--- config.mk ---
export PLATFORM = asap7
export DESIGN_NAME = fft_r2_stage_feeder_flat
export DESIGN_NICKNAME = d
export VERILOG_FILES = /design/src/rtl/fft_r2_stage_feeder_if.sv /design/src/rtl/fft_r2_stage_feeder.sv /design/src/flat_wrapper.sv
export SDC_FILE = /design/constraint.sdc
export NUM_CORES = 1
export LEC_CHECK = 0
export ABC_AREA = 1
export BUFFER_PORTS_ARGS = -buffer_cell BUFx3_ASAP7_75t_R
export CORE_ASPECT_RATIO = 0.6
export CORE_MARGIN = 2.5
export CORE_UTILIZATION = 56
export CORNER = BC
export DETAILED_ROUTE_END_ITERATION = 7
export GPL_TIMING_DRIVEN = 0
export PLACE_DENSITY = 0.77
export SETUP_SLACK_MARGIN = 15.0
export SYNTH_ARGS = -nofsm -noshare
export SYNTH_HDL_FRONTEND = slang
export SYNTH_SLANG_ARGS = --single-unit
export TNS_END_PERCENT = 50
--- constraint.sdc ---
# times in ps, capacitances in fF
create_clock -name clk -period 217 [get_ports clk]
set_input_delay 43.4 -clock clk [delete_from_list [all_inputs] [get_ports clk]]
set_output_delay 43.4 -clock clk [all_outputs]
set_load 0.5 [all_outputs]
--- src/rtl/fft_r2_stage_feeder_if.sv ---
`default_nettype none
// ============================================================================
// Module   : fft_r2_stage_feeder_if
// Brief    : Sample-in / operand-pair-out handshake bundle of the radix-2 feeder.
// Revision : 1.0 - initial release
// ============================================================================
interface fft_r2_stage_feeder_if;
  logic [31:0] in_data;
  logic        in_valid;
  logic        in_ready;
  logic [31:0] out_a;
  logic [31:0] out_b;
  logic [31:0] out_w;
  logic        out_valid;
  logic        out_ready;
  logic        frame_done;

  modport master (
    output in_data, in_valid, out_ready,
    input  in_ready, out_a, out_b, out_w, out_valid, frame_done
  );

  modport slave (
    input  in_data, in_valid, out_ready,
    output in_ready, out_a, out_b, out_w, out_valid, frame_done
  );
endinterface
`default_nettype wire

--- src/rtl/fft_r2_stage_feeder.sv ---
`default_nettype none
// ============================================================================
// Module   : fft_r2_stage_feeder
// Brief    : Buffers an N-sample frame, then streams DIF pairs (x[k], x[k+N/2])
//            with twiddle W_N^k into a radix-2 butterfly.
// Revision : 1.0 - initial release
// ============================================================================
module fft_r2_stage_feeder #(
  parameter int N  = 16,
  parameter int AW = $clog2(N)
) (
  input  logic                   clk,
  input  logic                   rst_n,
  fft_r2_stage_feeder_if.slave   bus
);

  localparam int     c_half  = N / 2;
  localparam longint c_scale = 64'sd1073741824;   // 2^30 fixed-point unit
  localparam longint c_pi_fx = 64'sd3373259426;   // pi * 2^30

  localparam logic [AW-1:0] c_last_wr = AW'(N - 1);
  localparam logic [AW-2:0] c_last_rd = (AW-1)'(c_half - 1);

  // Round a 2^30-scaled value to Q1.15, half away from zero; only +1.0 saturates.
  function automatic int q15(input longint v);
    longint m;
    int     r;
    m = (v < 0) ? -v : v;
    m = (m + 64'sd16384) >>> 15;
    r = (v < 0) ? -int'(m) : int'(m);
    if (r > 32767) r = 32767;
    return r;
  endfunction

  // W_N^k = cos(2*pi*k/N) - j*sin(2*pi*k/N), Taylor series over [0, pi/2]
  // with the second quadrant folded back by cos(pi - t) = -cos(t).
  function automatic logic [31:0] tw_calc(input int k);
    int     kk;
    logic   neg_cos;
    longint x;
    longint term;
    longint cs;
    longint sn;
    int     re;
    int     im;
    neg_cos = (4 * k > N);
    kk      = neg_cos ? (c_half - k) : k;
    x       = (2 * c_pi_fx * longint'(kk)) / longint'(N);
    term    = c_scale;
    cs      = c_scale;
    sn      = 0;
    for (int n = 1; n <= 24; n++) begin
      term = ((term * x) / c_scale) / longint'(n);
      case (n % 4)
        1:       sn = sn + term;
        2:       cs = cs - term;
        3:       sn = sn - term;
        default: cs = cs + term;
      endcase
    end
    re = q15(neg_cos ? -cs : cs);
    im = q15(-sn);
    return {re[15:0], im[15:0]};
  endfunction

  typedef enum logic [0:0] {
    ST_FILL  = 1'b0,
    ST_DRAIN = 1'b1
  } state_t;

  state_t        r_state;
  logic [AW-1:0] r_wr_cnt;
  logic [AW-2:0] r_rd_cnt;
  logic [31:0]   r_mem [N];
  logic [31:0]   r_out_a;
  logic [31:0]   r_out_b;
  logic [31:0]   r_out_w;
  logic          r_out_valid;
  logic          r_frame_done;

  logic [31:0]   w_rom [c_half];
  logic          w_in_ready;
  logic          w_in_fire;
  logic          w_out_fire;
  logic [AW-2:0] w_rd_nxt;
  logic [AW-2:0] w_rd_sel;

  for (genvar gk = 0; gk < c_half; gk++) begin : g_rom
    localparam logic [31:0] c_tw = tw_calc(gk);
    assign w_rom[gk] = c_tw;
  end

  assign w_in_ready = (r_state == ST_FILL);
  assign w_in_fire  = bus.in_valid & w_in_ready;
  assign w_out_fire = r_out_valid & bus.out_ready;
  assign w_rd_nxt   = r_rd_cnt + 1'b1;
  // Pair 0 is loaded on the final fill edge; later pairs on each accept.
  assign w_rd_sel   = (r_state == ST_FILL) ? '0 : w_rd_nxt;

  always_ff @(posedge clk) begin
    if (w_in_fire) begin
      r_mem[r_wr_cnt] <= bus.in_data;
    end
  end

  always_ff @(posedge clk or negedge rst_n) begin
    if (!rst_n) begin
      r_state      <= ST_FILL;
      r_wr_cnt     <= '0;
      r_rd_cnt     <= '0;
      r_out_a      <= '0;
      r_out_b      <= '0;
      r_out_w      <= '0;
      r_out_valid  <= 1'b0;
      r_frame_done <= 1'b0;
    end else begin
      r_frame_done <= 1'b0;
      case (r_state)
        ST_FILL: begin
          if (w_in_fire) begin
            if (r_wr_cnt == c_last_wr) begin
              r_wr_cnt    <= '0;
              r_rd_cnt    <= '0;
              r_state     <= ST_DRAIN;
              r_out_a     <= r_mem[{1'b0, w_rd_sel}];
              r_out_b     <= r_mem[{1'b1, w_rd_sel}];
              r_out_w     <= w_rom[w_rd_sel];
              r_out_valid <= 1'b1;
            end else begin
              r_wr_cnt <= r_wr_cnt + 1'b1;
            end
          end
        end
        ST_DRAIN: begin
          if (w_out_fire) begin
            if (r_rd_cnt == c_last_rd) begin
              r_rd_cnt     <= '0;
              r_state      <= ST_FILL;
              r_out_valid  <= 1'b0;
              r_frame_done <= 1'b1;
            end else begin
              r_rd_cnt <= w_rd_nxt;
              r_out_a  <= r_mem[{1'b0, w_rd_sel}];
              r_out_b  <= r_mem[{1'b1, w_rd_sel}];
              r_out_w  <= w_rom[w_rd_sel];
            end
          end
        end
        default: r_state <= ST_FILL;
      endcase
    end
  end

  assign bus.in_ready   = w_in_ready;
  assign bus.out_a      = r_out_a;
  assign bus.out_b      = r_out_b;
  assign bus.out_w      = r_out_w;
  assign bus.out_valid  = r_out_valid;
  assign bus.frame_done = r_frame_done;

endmodule
`default_nettype wire
--- src/flat_wrapper.sv ---
// flat-port wrapper written by rule: the top's interface ports become plain ports
module fft_r2_stage_feeder_flat 
#(
  parameter int N  = 16,
  parameter int AW = $clog2(N)
)
  (clk, rst_n, bus_in_data, bus_in_valid, bus_out_ready, bus_in_ready, bus_out_a, bus_out_b, bus_out_w, bus_out_valid, bus_frame_done);
  fft_r2_stage_feeder_if bus_i ();
  input  logic clk;
  input  logic rst_n;
  input wire logic [$bits(bus_i.in_data)-1:0] bus_in_data;
  input wire logic [$bits(bus_i.in_valid)-1:0] bus_in_valid;
  input wire logic [$bits(bus_i.out_ready)-1:0] bus_out_ready;
  output wire logic [$bits(bus_i.in_ready)-1:0] bus_in_ready;
  output wire logic [$bits(bus_i.out_a)-1:0] bus_out_a;
  output wire logic [$bits(bus_i.out_b)-1:0] bus_out_b;
  output wire logic [$bits(bus_i.out_w)-1:0] bus_out_w;
  output wire logic [$bits(bus_i.out_valid)-1:0] bus_out_valid;
  output wire logic [$bits(bus_i.frame_done)-1:0] bus_frame_done;
  assign bus_i.in_data = bus_in_data;
  assign bus_i.in_valid = bus_in_valid;
  assign bus_i.out_ready = bus_out_ready;
  assign bus_in_ready = bus_i.in_ready;
  assign bus_out_a = bus_i.out_a;
  assign bus_out_b = bus_i.out_b;
  assign bus_out_w = bus_i.out_w;
  assign bus_out_valid = bus_i.out_valid;
  assign bus_frame_done = bus_i.frame_done;
  fft_r2_stage_feeder #(.N(N), .AW(AW)) u_core (.clk(clk), .rst_n(rst_n), .bus(bus_i));
endmodule
After elaboration in Yosys (flattened, before gate mapping)
Memory sizes are Yosys's and may differ from the RTL's.
Cells that the tools add are included.
{"block": "totals", "elab_cells": 67, "ram_bits": 512, "in_bits": 36, "reg_bits": 106, "n_memories": 2, "rom_bits": 256, "latch_bits": 0, "output_inout_bits": 99}
{"block": "classes", "n_eq_ne": 7, "addsub": 2, "shifts": 0, "reduce_logical": 4, "div": 0, "order_cmp": 1, "multipliers": 0, "mux": 39, "bitwise": 4}
{"name": "u_core.r_mem", "words": 16, "word_bits": 32, "rd": 2, "rd_clocked_by_memory_dff": 0, "wr": 1, "line_no": "fft_r2_stage_feeder.sv:74", "text": "logic [31:0] r_mem [N];"}
{"name": "(name not given)", "words": 8, "word_bits": 32, "rd": 1, "rd_clocked_by_memory_dff": 0, "wr": 0, "line_no": "fft_r2_stage_feeder.sv:127", "text": "r_out_w <= w_rom[w_rd_sel];"}
{"operator": "$mux W32", "n": 14}
{"operator": "$pmux W32 S2", "n": 3}
{"operator": "$mux W3", "n": 5}
{"operator": "$mux W1", "n": 13}
{"operator": "$ne A2 B2 Y1 const B", "n": 5}
{"operator": "$reduce_and A4 Y1", "n": 2}
{"operator": "$pmux W3 S2", "n": 1}
{"operator": "$add A4 B1 Y4 const B", "n": 1}
{"operator": "$eq A4 B4 Y1 const B", "n": 1}
{"operator": "$ge A4 B4 Y1 const B", "n": 1}
{"operator": "$mux W4", "n": 1}
{"operator": "$not A3 Y4", "n": 1}
{"operator": "$pmux W1 S2", "n": 2}
{"operator": "$add A3 B1 Y3 const B", "n": 1}
{"operator": "$eq A3 B3 Y1 const B", "n": 1}
{"operator": "$reduce_and A3 Y1", "n": 1}
{"operator": "$and A1 B1 Y1", "n": 2}
{"operator": "$reduce_and A2 Y1", "n": 1}
{"operator": "$not A1 Y1", "n": 1}

Longest topological paths before layout
{"block": "logic_depth", "depth_word": 9, "ltp_mapped": 10, "mapped_depth_nobuf": 8}

Least setup slack after synthesis
Ideal clock, no wire load.
{"block": "synth_path", "path_kind": "reg-to-reg", "start": "reg u_core.r_rd_cnt[2]", "end": "reg u_core.r_out_a[20] (netlist: u_core.bus.out_a[20])", "setup_slack_ps": -5.5, "arrival_time_ps": 207.4, "synth_period_minus_slack_ps": 222.5, "stages_incl_launch_ff": 10, "setup_time_ps": 15.1, "n_path_buf": 2, "cell_sequence": "DFFASRHQNx1 INVx2 NOR2x1 INVx1 NAND3x2 NAND2x2 BUFx6f BUFx6f AOI21x1 AOI21x1"}
{"block": "synth_via", "elab_chain_cells": 6}
{"element": "start, declared", "line_no": "fft_r2_stage_feeder.sv:73", "text": "logic [AW-2:0] r_rd_cnt;"}
{"element": "start signal, assigned", "line_no": "fft_r2_stage_feeder.sv:142", "text": "r_rd_cnt <= w_rd_nxt;"}
{"element": "$add A3 B1 Y3", "line_no": "fft_r2_stage_feeder.sv:96", "text": "assign w_rd_nxt = r_rd_cnt + 1'b1;"}
{"element": "$mux W3", "line_no": "fft_r2_stage_feeder.sv:98", "text": "assign w_rd_sel = (r_state == ST_FILL) ? '0 : w_rd_nxt;"}
{"element": "$mem_v2 Z16 W32"}
{"element": "$mux W32, on equally long branches", "line_no": "fft_r2_stage_feeder.sv:136, fft_r2_stage_feeder.sv:121"}
{"element": "$mux W32, on equally long branches", "line_no": "fft_r2_stage_feeder.sv:135, fft_r2_stage_feeder.sv:120"}
{"element": "$pmux W32 S2", "line_no": "fft_r2_stage_feeder.sv:118", "text": "case (r_state)"}
{"element": "end signal, assigned", "line_no": "fft_r2_stage_feeder.sv:125", "text": "r_out_a <= r_mem[{1'b0, w_rd_sel}];"}
{"element": "end signal, assigned", "line_no": "fft_r2_stage_feeder.sv:143", "text": "r_out_a <= r_mem[{1'b0, w_rd_sel}];"}
{"element": "end, declared", "line_no": "fft_r2_stage_feeder.sv:75", "text": "logic [31:0] r_out_a;"}
Several ways; a longest one is shown, not always the timed one. The select of a mux whose other input is x is not followed.
A chain may end at the register's enable or synchronous reset.

Worst setup path after layout
{"block": "layout_path", "start": "reg u_core.r_state", "end": "reg u_core.r_out_a[26] (netlist: u_core.bus.out_a[26])"}
{"block": "layout_via", "elab_chain_cells": 5}
{"element": "start, declared", "line_no": "fft_r2_stage_feeder.sv:71", "text": "state_t r_state;"}
{"element": "start signal, assigned", "line_no": "fft_r2_stage_feeder.sv:108", "text": "r_state <= ST_FILL;"}
{"element": "start signal, assigned", "line_no": "fft_r2_stage_feeder.sv:124", "text": "r_state <= ST_DRAIN;"}
{"element": "start signal, assigned", "line_no": "fft_r2_stage_feeder.sv:138", "text": "r_state <= ST_FILL;"}
{"element": "$mux W3", "line_no": "fft_r2_stage_feeder.sv:98"}
{"element": "$mem_v2 Z16 W32"}
{"element": "$mux W32, on equally long branches", "line_no": "fft_r2_stage_feeder.sv:136, fft_r2_stage_feeder.sv:121"}
{"element": "$mux W32, on equally long branches", "line_no": "fft_r2_stage_feeder.sv:135, fft_r2_stage_feeder.sv:120"}
{"element": "$pmux W32 S2", "line_no": "fft_r2_stage_feeder.sv:118"}
Several ways; a longest one is shown, not always the timed one. The select of a mux whose other input is x is not followed.

==> out/metrics.yaml <==
status: "complete, but fails checks"
violations: "setup timing"
report.final.setup_viol: 345
grt_pass1_wl_um: 17910
placed_cells: 3794
root_buffer: "BUFx8"
critPathCaptureType: "flop"
area_delta_synth_final_pct: 20.66
yosysSeqAreaShare: 0.4281
path_clk_slew_ps: 22
htreeDepth: 1
cp_slowest_stage_delay_ps: 47
drt_iter0_markers: 643
drive_above_1_share: 0.3501
drc: 0
seqCellArea_sq_um: 184.9
hold_path_class: "input pin to flop"
async_flop_share: 0.1551
irDropWorstVdd_mv: 8.831
diodes: 0
synth_commonest_cells: "NAND2x1 (631), NOR2x1 (565), DFFHQNx1 (512)"
cts.path.max_buffers: 3
yosys-top-cells-area: "DFFHQNx1 (35%), NAND2x1 (13%), NOR2x1 (11%), OA21x2 (10%), DFFASRHQNx1 (8.2%)"
cp.required_ps: 280
die_area_sq_um: 1083
fin_area_sq_um: 521.2
final_cells: 4132
track_usage: 0.1362
finalCriticalPeriod_ps: 238.9
multi_input_area_sq_um: 226.8
crit_end: "u_core.bus.out_a[26]"
clock_latency_ps: 84
vias: 33810
drv_cap: 0
rsz0062_at_grt: "yes"
row_count: 78
tightest_slew_ps: 119.6
syn_area_per_cell_sq_um: 0.1282
path_max_fanout: 10
slew_headroom: 0.6261
post_drt_wl_per_cell_um: 3.323
crit_type: "flop to flop"
dp_hpwl_um: 9396
cp-start-kind: "flop"
rrSetupSlack_ps: -22
numCtsBuffers: 28
grt-ovfl-total: 0
r2r_start: "u_core.r_state"
cts_num_sinks: 606
finalWorstSetupSlack_ps: -21.86
ant_nets: 0
max_freq_mhz: 4187
slew_violations: 0
synthFlopType: "DFFHQNx1"
totalWireLength_um: 13730
start_util: 0.5729
first_pass_iters: 6
power_density_nw_per_um2: 15250
place.gp.congestion: 0.6413
critical_path.most_common_cell: "BUFx6f"
placed_area_sq_um: 457.4
power.leakage_nw: 387.3
synthesis.area_sq_um: 432.0
die_x_um: 40.86
grt_max_degree: 48
syn_inst: 3370
n_fill_cell: 3539
synth_warnings: 1
rr_worst_depth: 10
yosysTopAreaCell: "DFFHQNx1"
m2_usage: 0.3336
synth.most_common_cell: "NAND2x1"
dp_worst_setup_slack_ps: -50.60
cts_tree: "done"
use_m4: 0.06183
busiest_layer: "M2"
hold_viol: 0
die_h_um: 26.51
core_area_sq_um: 754.0
cp_cell_sequence: "BUFx6f, BUFx6f, BUFx6f, AOI21x1, OAI21x1, BUFx6f, BUFx6f, AOI21x1, AOI21x1, AOI21x1"
ys_seq_elements: 606
io_pins: 135
avgViaCountPerCell: 8.183
fin_total_pwr_mw: 7.950
ys_types: 29
grt_pass1_vias: 27970
r2r-end: "u_core.bus.out_a[26]"
crit_slowest_cell: "DFFASRHQNx1"
min_period_over_period: 1.101
grtUsagem3: 0.2495
cp.arrival_ps: 302
skew_ps: 10.87
critPathLaunch: "u_core.r_state"
port_buffers: 132
netlist.area_leader.share: 0.3456
layout.nets: 3950
## sequential cells by signal, summed over array words and instances (netlist names)
name,flops
u_core.r_wr_cnt,4
u_core.r_state,1
u_core.bus.frame_done,1
u_core.bus.out_valid,1
u_core.r_mem,512
u_core.bus.out_w,20
u_core.r_rd_cnt,3
u_core.bus.out_a,32
u_core.bus.out_b,32
## kinds of logic (layout without fill, tap and decap cells)
group / count (synthesis) / after routing / synth area share
other: 2 / 96 / 0.0002025
buffers and inverters: 503 / 964 / 0.07071
AND/OR/NAND/NOR: 1272 / 1283 / 0.2611
XOR/XNOR: 4 / 4 / 0.001485
AO/OA/AOI/OAI: 983 / 983 / 0.2383
flip-flops: 606 / 606 / 0.4281
## routing by layer
metal | vias up | wire length, um
M4 | 385 | 2846
M5 | 32 | 377
M6 | 2 | 38
M7 | - | 0
M1 | 11640 | -
M3 | 3400 | 5862
M2 | 18360 | 4607
## metrics by stage
stage          TNS [ps]  hold WS (ps)    util
5_1_grt           -2620        0.3640  0.6913
4_1_cts          -746.4        0.2938  0.6503
2_1_floorplan         0         26.50       -
3_3_place_gp      -6229         39.86  0.6057
6_report          -2005         1.629  0.6913
3_5_place_dp      -7195         39.76  0.6066
## repair_timing
item                                   CTS  global route
endpoints found under the hold margin  199             3
setup buffers                           41           107
resized for setup                      306           394
setup endpoints to repair              616           625
pin swaps                               43            62
hold buffers                            73             1
cloned                                  11            53
## critical path: cells and delay by family, from the launching register on
kind                   cells  cell delay [ps]
AO/OA/AOI/OAI              5               64
buffers and inverters      5               85
flip-flops                 1               47
## placed cells by master (no fill, tap or decap), types with 156 or more instances in the layout
master / synthesis / layout
NOR2x1: 565 / 540
NAND2x1: 631 / 515
DFFHQNx1: 512 / 512
OA21x2: 431 / 431
BUFx3: 14 / 288
AOI21x1: 252 / 252
INVx1: 235 / 229
AO21x1: 189 / 189
BUFx6f: 7 / 156
## area by class of cell
type / count / area share
Sequential cell: 606 / 0.3548
Tap cell: 196 / 0.01097
Clock inverter: 11 / 0.002154
Multi-Input combinational cell: 2270 / 0.4351
Buffer: 264 / 0.06688
Timing Repair Buffer: 409 / 0.07958
Clock buffer: 41 / 0.02176
Inverter: 239 / 0.02067
Tie cell: 96 / 0.008056
## how the worst min path moves through the flow
stage / from / endpoint / slack (ps) / cells past startpoint
global placement: u_core.bus.out_w[17] / u_core.bus.out_w[17] / 40 / 1
detailed placement: u_core.bus.out_w[17] / u_core.bus.out_w[17] / 40 / 1
CTS: bus_in_data[2] / u_core.r_mem[15][2] / 0.3 / 4
finish: bus_in_data[8] / u_core.r_mem[0][8] / 2 / 5
global route: bus_in_data[2] / u_core.r_mem[15][2] / 0.4 / 4
floorplan: rst_n / u_core.bus.frame_done / 26 / 0
## power by group
group	internal, mW	switching [mW]
clock	1.51	1.53
sequential	3.93	0.00131
combinational	0.367	0.609
(Power assumes the default switching activity.)
